$ cat config.mk
export PLATFORM = ihp-sg13g2
export DESIGN_NAME = i2c_slave_responder
export DESIGN_NICKNAME = d
export VERILOG_FILES = /design/src/rtl/i2c_slave_responder.sv
export SDC_FILE = /design/constraint.sdc
export NUM_CORES = 1
export LEC_CHECK = 0
export BUFFER_PORTS_ARGS = -buffer_cell sg13g2_buf_4
export CORE_ASPECT_RATIO = 1.5
export CORE_UTILIZATION = 25
export DETAILED_ROUTE_END_ITERATION = 10
export GPL_TIMING_DRIVEN = 1
export HOLD_SLACK_MARGIN = 0.08
export PLACE_DENSITY = 0.43
export SLEW_MARGIN = 10
export SYNTH_ARGS = -nofsm -noshare
export SYNTH_HDL_FRONTEND = slang
export SYNTH_SLANG_ARGS = --single-unit
$ cat constraint.sdc
create_clock -name clk_i -period 1.8 [get_ports clk_i]
set_input_delay 0.18 -clock clk_i [delete_from_list [all_inputs] [get_ports clk_i]]
set_output_delay 0.18 -clock clk_i [all_outputs]
set_load 0.05 [all_outputs]
$ cat src/rtl/i2c_slave_responder.sv
// I2C slave that accepts writes as a strobed byte stream and answers reads from a host-loaded buffer.
// SCL/SDA are synchronised into clk_i; all bus decisions use the synchronised copies.
module i2c_slave_responder #(
    parameter logic [6:0] SLAVE_ADDR = 7'h22,
    parameter int         DATA_WIDTH = 8,
    parameter int         BUF_DEPTH  = 64
) (
    input  logic                         clk_i,
    input  logic                         rst_i,
    input  logic                         scl_i,
    input  logic                         sda_i,
    output logic                         sda_o,
    input  logic                         load_en_i,
    input  logic [$clog2(BUF_DEPTH)-1:0] load_addr_i,
    input  logic [DATA_WIDTH-1:0]        load_data_i,
    output logic                         wr_strobe_o,
    output logic [DATA_WIDTH-1:0]        wr_data_o,
    output logic                         busy_o
);

    localparam int AW = $clog2(BUF_DEPTH);
    localparam int SW = (DATA_WIDTH > 8) ? DATA_WIDTH : 8;
    localparam int CW = $clog2(SW + 1);
    localparam logic [CW-1:0] ADDR_BITS = CW'(8);
    localparam logic [CW-1:0] DATA_BITS = CW'(DATA_WIDTH);

    typedef enum logic [2:0] {
        IDLE, ADDR, ADDR_ACK, WR_DATA, WR_ACK, RD_DATA, RD_ACK, IGNORE
    } state_t;

    state_t                state, state_n;
    logic                  scl_meta, scl_sync, scl_prev;
    logic                  sda_meta, sda_sync, sda_prev;
    logic                  scl_rise, scl_fall, start_det, stop_det;
    logic [CW-1:0]         bit_cnt, bit_cnt_n;
    logic [SW-1:0]         shift_r, shift_n;
    logic [DATA_WIDTH-1:0] tx_r, tx_n;
    logic [AW-1:0]         rd_ptr, rd_ptr_n;
    logic                  sda_n, wr_strobe_n;
    logic [DATA_WIDTH-1:0] wr_data_n;
    logic [DATA_WIDTH-1:0] mem [BUF_DEPTH];

    always_ff @(posedge clk_i or posedge rst_i) begin
        if (rst_i) begin
            scl_meta <= 1'b1;
            scl_sync <= 1'b1;
            scl_prev <= 1'b1;
            sda_meta <= 1'b1;
            sda_sync <= 1'b1;
            sda_prev <= 1'b1;
        end else begin
            scl_meta <= scl_i;
            scl_sync <= scl_meta;
            scl_prev <= scl_sync;
            sda_meta <= sda_i;
            sda_sync <= sda_meta;
            sda_prev <= sda_sync;
        end
    end

    // START/STOP require SCL high on both samples so SCL edges never alias into bus conditions
    assign scl_rise  = scl_sync & ~scl_prev;
    assign scl_fall  = ~scl_sync & scl_prev;
    assign start_det = scl_sync & scl_prev & sda_prev & ~sda_sync;
    assign stop_det  = scl_sync & scl_prev & ~sda_prev & sda_sync;

    always_ff @(posedge clk_i) begin
        if (load_en_i) begin
            mem[load_addr_i] <= load_data_i;
        end
    end

    always_ff @(posedge clk_i or posedge rst_i) begin
        if (rst_i) begin
            state       <= IDLE;
            bit_cnt     <= '0;
            shift_r     <= '0;
            tx_r        <= '0;
            rd_ptr      <= '0;
            sda_o       <= 1'b1;
            wr_strobe_o <= 1'b0;
            wr_data_o   <= '0;
        end else begin
            state       <= state_n;
            bit_cnt     <= bit_cnt_n;
            shift_r     <= shift_n;
            tx_r        <= tx_n;
            rd_ptr      <= rd_ptr_n;
            sda_o       <= sda_n;
            wr_strobe_o <= wr_strobe_n;
            wr_data_o   <= wr_data_n;
        end
    end

    always_comb begin
        state_n     = state;
        bit_cnt_n   = bit_cnt;
        shift_n     = shift_r;
        tx_n        = tx_r;
        rd_ptr_n    = rd_ptr;
        sda_n       = sda_o;
        wr_strobe_n = 1'b0;
        wr_data_n   = wr_data_o;
        if (start_det) begin
            state_n   = ADDR;
            bit_cnt_n = '0;
            sda_n     = 1'b1;
        end else if (stop_det) begin
            state_n   = IDLE;
            bit_cnt_n = '0;
            sda_n     = 1'b1;
        end else begin
            case (state)
                ADDR: begin
                    if (scl_rise) begin
                        shift_n   = {shift_r[SW-2:0], sda_sync};
                        bit_cnt_n = bit_cnt + CW'(1);
                    end else if (scl_fall && bit_cnt == ADDR_BITS) begin
                        bit_cnt_n = '0;
                        if (shift_r[7:1] == SLAVE_ADDR) begin
                            state_n = ADDR_ACK;
                            sda_n   = 1'b0;
                        end else begin
                            state_n = IGNORE;
                            sda_n   = 1'b1;
                        end
                    end
                end
                ADDR_ACK: begin
                    // shift_r[0] still holds the R/W bit here
                    if (scl_fall) begin
                        bit_cnt_n = '0;
                        if (shift_r[0]) begin
                            state_n = RD_DATA;
                            tx_n    = mem[rd_ptr];
                            sda_n   = tx_n[DATA_WIDTH-1];
                        end else begin
                            state_n = WR_DATA;
                            sda_n   = 1'b1;
                        end
                    end
                end
                WR_DATA: begin
                    if (scl_rise) begin
                        shift_n   = {shift_r[SW-2:0], sda_sync};
                        bit_cnt_n = bit_cnt + CW'(1);
                        if (bit_cnt_n == DATA_BITS) begin
                            wr_strobe_n = 1'b1;
                            wr_data_n   = shift_n[DATA_WIDTH-1:0];
                        end
                    end else if (scl_fall && bit_cnt == DATA_BITS) begin
                        state_n   = WR_ACK;
                        bit_cnt_n = '0;
                        sda_n     = 1'b0;
                    end
                end
                WR_ACK: begin
                    if (scl_fall) begin
                        state_n = WR_DATA;
                        sda_n   = 1'b1;
                    end
                end
                RD_DATA: begin
                    if (scl_rise) begin
                        bit_cnt_n = bit_cnt + CW'(1);
                    end else if (scl_fall) begin
                        if (bit_cnt == DATA_BITS) begin
                            state_n   = RD_ACK;
                            bit_cnt_n = '0;
                            sda_n     = 1'b1;
                        end else begin
                            tx_n  = tx_r << 1;
                            sda_n = tx_n[DATA_WIDTH-1];
                        end
                    end
                end
                RD_ACK: begin
                    // bit_cnt==1 marks a master ACK awaiting the next falling edge
                    if (scl_rise) begin
                        rd_ptr_n = rd_ptr + AW'(1);
                        if (sda_sync) begin
                            state_n = IGNORE;
                        end else begin
                            bit_cnt_n = CW'(1);
                        end
                    end else if (scl_fall && bit_cnt == CW'(1)) begin
                        state_n   = RD_DATA;
                        bit_cnt_n = '0;
                        tx_n      = mem[rd_ptr];
                        sda_n     = tx_n[DATA_WIDTH-1];
                    end
                end
                default: begin
                end
            endcase
        end
    end

    assign busy_o = (state != IDLE) && (state != IGNORE);

endmodule

==> impl_metrics.toml, run 1 <==
[synth]
syn_area_um2 = 48100
syn_inst = 1808
ys.flop_type = "dfrbpq_1"
synth_cell_types = 40
syn_area_per_cell_um2 = 26.6
yosysWarningCount = 1
ys_seq_elements = 556
seq_area_frac_synth_pct = 56.7

[timing]
maxSlewHeadroom_pct = 81.5
maxSlewViolCount = 0
period_share_pct = 91.8
timing.hold.ws_ps = 202
worst_slew_pin_slew_ps = 464
hold_viol_final = 0
finalClockSkew_ps = 37.2
drv_fanout = 1
clock.fmax_mhz = 605
setup_viol = 0
rsz0062_at_grt = "true"
fin_ws_ps = 147
final.min_clock_period_ps = 1650

[run_status]
status = "finished with violations"
violations = "max-fanout violations"

[clock_network]
cts_tree = "done"
cts_max_level = 4
clk_latency_ps = 370
root_buffer = "buf_16"
clock-sinks = 556
clk_path_buf_depth = 3
cts-buffers-inserted = 87
clk_pin_slew_worst_paths_ps = 30

[floorplanning]
dieArea_um2 = 225000
initial_core_util_pct = 25.2
core-area_um2 = 191000
n_tap_cell = 0
rows = 141
die_w_um = 393
ios = 30
die_y_um = 572

[finish]
antennaDiodeCount = 0
syn_to_final_growth_pct = 19.6
fin_util_pct = 30.2
drive_gt1_share_pct = 10.9
design_area_um2 = 57500
nNetsFinal = 2545
final_cell_count_no_fill = 2535

[place]
gp_congestion = 0.448
place_hpwl_mm = 77.9
preCtsSetupSlack_ps = -57.9
placed_cell_area_um2 = 52600
io_buffer_count = 29
dpl.cell_count = 2412

[setup_path]
start_kind = "register"
startpoint = "rd_ptr[2]"
required_ps = 2000
reg2reg_from = "rd_ptr[2]"
critPathCaptureType = "register"
worstSetupPathType = "register to register"
worst-path-max-fanout = 8
crit_arrival_ps = 1860

[routing]
drtIter0Drc = 734
first_pass_iters = 4
dr_total_vias = 15600
routed_wirelength_mm = 107
drc = 0
wire_per_inst_um = 42.1
ant_nets = 0
vias_per_cell = 6.15

[pwr]
p_leak_nw = 8700
powerDensity_nw_per_um2 = 699
peakVddDrop_uv = 9740

[global_routing]
grt_max_degree = 17
grt-ovfl-total = 0
grt_use_total_pct = 6.21
grt_pass1_vias = 17100
antenna_found_initial = 1
grt_pass1_wl_mm = 152

[min_path]
hold_class = "register to register"
hold_start = "sda_meta"

[job]
cap_violations = 0
## final timing paths
path	end	slack, ps	depth (start not counted)
max reg2reg	tx_r[0]	150	9
min in group asynchronous	wr_data_o[3]	550	3
min reg2reg	sda_sync	200	0
max in group asynchronous	tx_r[1]	690	5
max	tx_r[0]	150	9
min	sda_sync	200	0
## cell usage in the layout (no fill, tap or decap), types with 4 or more instances in the layout
| master | Yosys | routed |
|---|---|---|
| mux2_1 | 549 | 548 |
| a221oi_1 | 8 | 8 |
| buf_4 | 23 | 43 |
| and3_1 | 4 | 4 |
| or2_1 | 8 | 8 |
| nor2b_1 | 17 | 17 |
| nand4_1 | 5 | 5 |
| buf_1 | 78 | 164 |
| and2_1 | 10 | 10 |
| buf_16 | 2 | 103 |
| nor2_1 | 79 | 78 |
| a21oi_1 | 26 | 23 |
| a21oi_2 | 1 | 4 |
| buf_2 | 85 | 80 |
| nand2b_1 | 28 | 28 |
| dlygate4sd3_1 | 0 | 14 |
| xnor2_1 | 4 | 4 |
| dfrbpq_1 | 556 | 554 |
| mux4_1 | 139 | 139 |
| tiehi | 1 | 512 |
| o21ai_1 | 31 | 31 |
| nor3_1 | 8 | 6 |
| inv_1 | 13 | 13 |
| nand3_1 | 24 | 24 |
| nor4_1 | 5 | 4 |
| nand2_1 | 31 | 31 |
| buf_8 | 29 | 28 |
| a22oi_1 | 22 | 22 |
## per-layer routing
metal   share of wire [%]  global-route usage (%)  wire length [um]  vias up
Metal5              0.072                       0                77        -
Metal4               0.77                  0.0185               821        6
Metal3                 42                    9.40             44700      126
Metal2                 57                    16.0             61200     7362
Metal1                  -                       -                 -     8089
## critical path: stages (launching register included)
cell and delay [ps]:
dfrbpq_2 220, buf_8 120, buf_1 120, buf_4 160, mux4_1 150, mux4_1 270
nor2_2 100, nor4_2 230, o21ai_1 90, o21ai_1 50
## sequential cells by signal (all words and copies together) (netlist names)
name and cells:
sda_sync 1, scl_meta 1, rd_ptr 6, sda_o 1
scl_sync 1, state 3, wr_data_o 8, tx_r 7
bit_cnt 4, scl_prev 1, shift_r 8, sda_meta 1
wr_strobe_o 1, mem 512, sda_prev 1
## cell type report
class                           instances  area [um2]
Inverter                               16        92.5
Multi-Input combinational cell       1018       18300
Sequential cell                       556       27200
Timing Repair Buffer                  335        3700
Clock inverter                          1        10.9
Fill cell                           12200      133000
Tie cell                              512        3720
Clock buffer                           97        4400
## power by group
part | total [mW] | internal (mW) | switching, mW
sequential | 19.7 | 19.0 | 0.672
clock | 11.9 | 7.83 | 4.04
combinational | 8.61 | 5.14 | 3.47
## cell families after synthesis
logic type,count (synthesis),synth area share [%]
xor gates and xnor gates,7,0.211
muxes,688,31.7
other,1,0.0151
AOI/OAI and AO/OA,90,1.90
DFF,556,56.7
buffers and inverters,233,5.28
and+or+nand+nor,233,4.19
## synth_stat cells, types with 13 or more instances
| master | n | area share [%] |
|---|---|---|
| nand3_1 | 24 | 0.45 |
| inv_1 | 13 | 0.15 |
| mux2_1 | 549 | 21 |
| nand2_1 | 31 | 0.47 |
| buf_2 | 85 | 1.6 |
| buf_1 | 78 | 1.2 |
| o21ai_1 | 31 | 0.59 |
| a21oi_1 | 26 | 0.49 |
| a22oi_1 | 22 | 0.50 |
| buf_8 | 29 | 1.4 |
| nand2b_1 | 28 | 0.53 |
| nor2b_1 | 17 | 0.32 |
| nor2_1 | 79 | 1.2 |
| mux4_1 | 139 | 11 |
| dfrbpq_1 | 556 | 57 |
| buf_4 | 23 | 0.69 |
## what timing repair did
| action | CTS | global route |
|---|---|---|
| gates cloned | 0 | 0 |
| endpoints found under the setup margin | 2 | 8 |
| pin swaps | 1 | 11 |
| hold buffers | 9 | 5 |
| gates resized for setup | 2 | 21 |
| hold endpoints to repair | 26 | 5 |
| setup buffers | 0 | 14 |
## stage by stage
stage	power, mW	TNS, ps
global route	41.6	-55.5
global placement	28.2	-101
floorplan	26.1	0
CTS	40.2	0
detailed placement	28.3	-57.9
finish	40.2	0
(Power assumes the default switching activity.)
==> inputs of run 2 (changes only) <==
MAX_ROUTING_LAYER = Metal4   (was default)
==> run 2 against run 1 <==
Compared with the run above: the run still ends with max-fanout violations unresolved; first-iteration DRC count down 9.3%; fmax rose by 0.32%; core utilization is 0.16 points lower; worst setup slack better by 5.3 ps; die area did not move; critical path type unchanged; largest cell class unchanged.
==> impl_metrics.toml, run 2 (same netlist as run 1, synthesis figures left out) <==
[run_status]
status = "finished with violations"
violations = "max-fanout violations"

[clock_network]
clk_pin_slew_worst_paths_ps = 30
cts_tree = "done"
cts_max_level = 4
clock-sinks = 556
clk_latency_ps = 370
clk_path_buf_depth = 3
cts-buffers-inserted = 87
post-cts-setup-buffers = 0
root_buffer = "buf_16"

[routing]
drtIter0Drc = 666
drc = 0
vias_per_cell = 6.18
first_pass_iters = 4
ant_nets = 0
wire_per_inst_um = 42.4
dr_total_vias = 15600
routed_wirelength_mm = 107

[place]
preCtsSetupSlack_ps = -57.9
io_buffer_count = 29
placed_cell_area_um2 = 52600
dpl.cell_count = 2412
gp_congestion = 0.549
place_hpwl_mm = 77.9

[floorplanning]
rows = 141
ios = 30
initial_core_util_pct = 25.2
core-area_um2 = 191000
dieArea_um2 = 225000
die_y_um = 572
n_tap_cell = 0
die_w_um = 393

[pwr]
peakVddDrop_uv = 9630
p_leak_nw = 8710
total_power_mw = 40.0
powerDensity_nw_per_um2 = 699

[finish]
syn_to_final_growth_pct = 19.0
antennaDiodeCount = 0
final_cell_count_no_fill = 2519
largest_reg_flops = 512
final_common_cell = "dfrbpq_1"
final_cell_mix = "dfrbpq_1, mux2_1, tiehi"
design_area_um2 = 57200
drive_gt1_share_pct = 10.8
top_register = "mem"
fin_util_pct = 30.0
nNetsFinal = 2529
largest_registers = "mem x512, shift_r x8, wr_data_o x8"

[min_path]
hold_class = "input pin to async pin"

[timing]
fin_setup_tns_ps = 0
maxSlewViolCount = 0
rsz0062_at_grt = "false"
worst_slew_pin_slew_ps = 430
clock.fmax_mhz = 607
final.min_clock_period_ps = 1650
maxSlewHeadroom_pct = 82.8
fin_ws_ps = 152
setup_viol = 0
hold_viol_final = 0
drv_fanout = 1
finalClockSkew_ps = 38.1
period_share_pct = 91.6
timing.hold.ws_ps = 186

[setup_path]
start_kind = "register"
crit_buf_inv = 3
cp_cell_sequence = "buf_8 -> buf_16 -> buf_2 -> mux4_1 -> a22oi_1 -> nand2_1 -> a22oi_1 -> a21oi_1 -> nor3_1 -> mux2_1"
crit_arrival_ps = 1860
worst-path-max-fanout = 8
cp_top_family = "compound AO/OA/AOI/OAI gates"
worstSetupPathType = "register to register"
cpPeakStageDelay_ps = 240
crit_slowest_cell = "mux4_1"
cpMostUsedCell = "a22oi_1"
critPathCaptureType = "register"
required_ps = 2020

[global_routing]
use_metal2_pct = 16.0
grt_pass1_vias = 17300
grt_use_total_pct = 8.53
grt_max_degree = 17
grt-ovfl-total = 0
grt_util_metal3_pct = 9.41
metal4_usage_pct = 0
antenna_found_initial = 1
top_usage_layer = "Metal2"
grt_pass1_wl_mm = 152

[job]
cap_violations = 0
run 2: cell types whose count changed in the layout (fill, tap and decap cells not counted), sizes merged:
cell / delta
dlygate4sd3: -5
buf: -11
run 2: power breakdown:
group / total (mW) / switching [mW] / internal, mW
combinational: 8.40 / 3.42 / 4.97
sequential: 19.7 / 0.667 / 19.0
clock: 11.9 / 4.02 / 7.83
total: 40.0 / 8.11 / 31.8
run 2: layer usage:
layer	part of all wire, %	routed length [um]	up-vias
Metal1	-	-	8056
Metal2	57	60700	7359
Metal3	42	44800	155
Metal4	1.1	1140	0
Metal5	0	0	-
run 2: worst paths after layout:
check                                from      endpoint  slack (ps)  depth (start not counted)
worst max-delay path            rd_ptr[0]         sda_o         150                         10
worst min-delay path                rst_i  wr_data_o[3]         190                          2
worst max register to register  rd_ptr[0]         sda_o         150                         10
worst min register to register   scl_meta      scl_sync         200                          0
max in group asynchronous           rst_i       tx_r[5]        1080                          4
min in group clk_i               scl_meta      scl_sync         200                          0
run 2: cell type report:
class	instances	area, um2
tie cells	512	3720
multi-input cells	1018	18300
clock buffers	97	4400
clock inverters	1	10.9
repair buffers	319	3420
inverters	16	92.5
flip-flops and latches	556	27200
fillers	12200	133000
run 2: repair_timing:
item                                   in CTS  in global routing
pin swaps                                   1                  1
resized for setup                           2                  7
hold buffers                                9                  0
setup endpoints to repair                   2                  5
endpoints found under the hold margin      26                  0
run 2: worst register-to-register path, stage by stage (launching register included):
cell and delay, ps:
dfrbpq_2 200, buf_8 100, buf_16 100, buf_2 120
mux4_1 250, a22oi_1 160, nand2_1 80, a22oi_1 190
a21oi_1 120, nor3_1 100, mux2_1 120
==> inputs of run 3 (changes only) <==
MAX_ROUTING_LAYER = default   (was Metal4)
SLEW_MARGIN = 20   (was 10)
TNS_END_PERCENT = 20   (was default)
==> run 3 against run 2 <==
Compared with the run above: global-route usage decreased by 2.3 points; clock skew up 0.73 ps; via count is 0.14% lower; fmax down 4.9%; die area unchanged; combinational power rose by 2.6%; the flow still finishes with violations (max-fanout violations); final area up 0.53%; routed wire length barely moved; sequential cell count stayed put; critical endpoint unchanged; hold slack gained 16 ps; critical path type unchanged; non-clock buffer count rose by 13; sequential power barely moved.
==> impl_metrics.toml, run 3 (same netlist as run 1, synthesis figures left out) <==
[routing]
first_pass_iters = 5
drtIter0Drc = 685
wire_per_inst_um = 42.2
dr_total_vias = 15500
vias_per_cell = 6.14
routed_wirelength_mm = 107
drc = 0
ant_nets = 0

[timing]
maxSlewViolCount = 0
worst_slew_pin_slew_ps = 453
clock.fmax_mhz = 577
finalClockSkew_ps = 38.8
final.min_clock_period_ps = 1730
drv_fanout = 1
fin_setup_tns_ps = 0
setup_viol = 0
period_share_pct = 96.3
timing.hold.ws_ps = 202
hold_viol_final = 0
fin_ws_ps = 67.0
rsz0062_at_grt = "true"
maxSlewHeadroom_pct = 81.9

[run_status]
status = "finished with violations"
violations = "max-fanout violations"

[clock_network]
cts_max_level = 4
cts_tree = "done"
clk_latency_ps = 380
root_buffer = "buf_16"
clk_path_buf_depth = 3
clock-sinks = 556
clk_pin_slew_worst_paths_ps = 30
cts-buffers-inserted = 87

[pwr]
powerDensity_nw_per_um2 = 699
peakVddDrop_uv = 9710
p_leak_nw = 8700

[finish]
drive_gt1_share_pct = 10.9
nNetsFinal = 2542
syn_to_final_growth_pct = 19.6
largest_reg_flops = 512
top_register = "mem"
final_cell_mix = "dfrbpq_1, mux2_1, tiehi"
largest_registers = "mem x512, shift_r x8, wr_data_o x8"
final_common_cell = "dfrbpq_1"
antennaDiodeCount = 0

[setup_path]
required_ps = 2030
start_kind = "register"
worstSetupPathType = "register to register"
crit_arrival_ps = 1960
critPathCaptureType = "register"
worst-path-max-fanout = 8
cp_cell_sequence = "buf_8 -> buf_16 -> buf_8 -> mux4_1 -> a22oi_1 -> nand2_1 -> a22oi_1 -> a21oi_1 -> nor3_1 -> mux2_1"
cpPeakStageDelay_ps = 240
crit_slowest_cell = "a22oi_1"

[place]
gp_congestion = 0.448
preCtsSetupSlack_ps = -57.9
io_buffer_count = 29
place_hpwl_mm = 77.9

[floorplanning]
die_y_um = 572
rows = 141
initial_core_util_pct = 25.2
n_tap_cell = 0
dieArea_um2 = 225000
ios = 30
core-area_um2 = 191000
die_w_um = 393

[min_path]
hold_class = "register to register"

[global_routing]
grt_max_degree = 17
antenna_found_initial = 1
grt-ovfl-total = 0
grt_use_total_pct = 6.21
grt_pass1_vias = 17100
grt_pass1_wl_mm = 152

[job]
cap_violations = 0
[run 3: cell types whose count changed in the layout (fill, tap and decap cells not counted), moves of 2 or more]
cell / delta
buf_1: +7
buf_16: +5
dlygate4sd3_1: +5
buf_2: -3
buf_8: -3
buf_4: +2
[run 3: power by group]
group          internal [mW]  switching, mW
logic                   5.15           3.47
clock network           7.83           4.03
registers               19.0          0.670
total                   32.0           8.17
[run 3: final timing paths]
kind	depth (start not counted)	startpoint	to	slack (ps)
max	10	rd_ptr[0]	sda_o	70
min	0	sda_meta	sda_sync	200
max reg2reg	10	rd_ptr[0]	sda_o	70
min reg2reg	0	sda_meta	sda_sync	200
max in group asynchronous	5	rst_i	tx_r[1]	700
min in group asynchronous	3	rst_i	wr_data_o[3]	550
[run 3: routing by layer]
layer / share of wire [%] / global-route usage [%] / wire (um)
Metal3: 42 / 9.40 / 44800
Metal5: 0 / 0 / 0
Metal4: 1.1 / 0.0185 / 1130
Metal2: 57 / 16.0 / 60800
[run 3: stage by stage]
stage,utilization (%),power [mW],cell area [um2],std cells
final,30.2,40.2,57500,2532
after global routing,30.2,41.6,57500,2532
after CTS,30.0,40.2,57100,2519
after detailed placement,27.6,28.3,52600,2412
after global placement,27.6,28.2,52600,2412
after floorplan,-,26.1,51800,2319
[run 3: critical path: cells and delay by family (launching register included)]
kind            cells  cell delay, ps
buf+inv             3             310
compound gates      3             520
simple gates        2             200
flops               1             220
mux                 2             350
[run 3: layout make-up]
type	count	area (um2)
fillers	12200	133000
tie cells	512	3720
inverters	16	92.5
clock inverters	1	10.9
multi-input cells	1018	18300
clock buffers	97	4400
repair buffers	332	3710
flip-flops and latches	556	27200
[run 3: timing repair]
action | CTS | global route
pin swaps | 1 | 7
hold buffers | 9 | 5
setup endpoints to repair | 2 | 8
gates resized for setup | 2 | 21
endpoints found under the hold margin | 26 | 5
setup buffers | 0 | 9
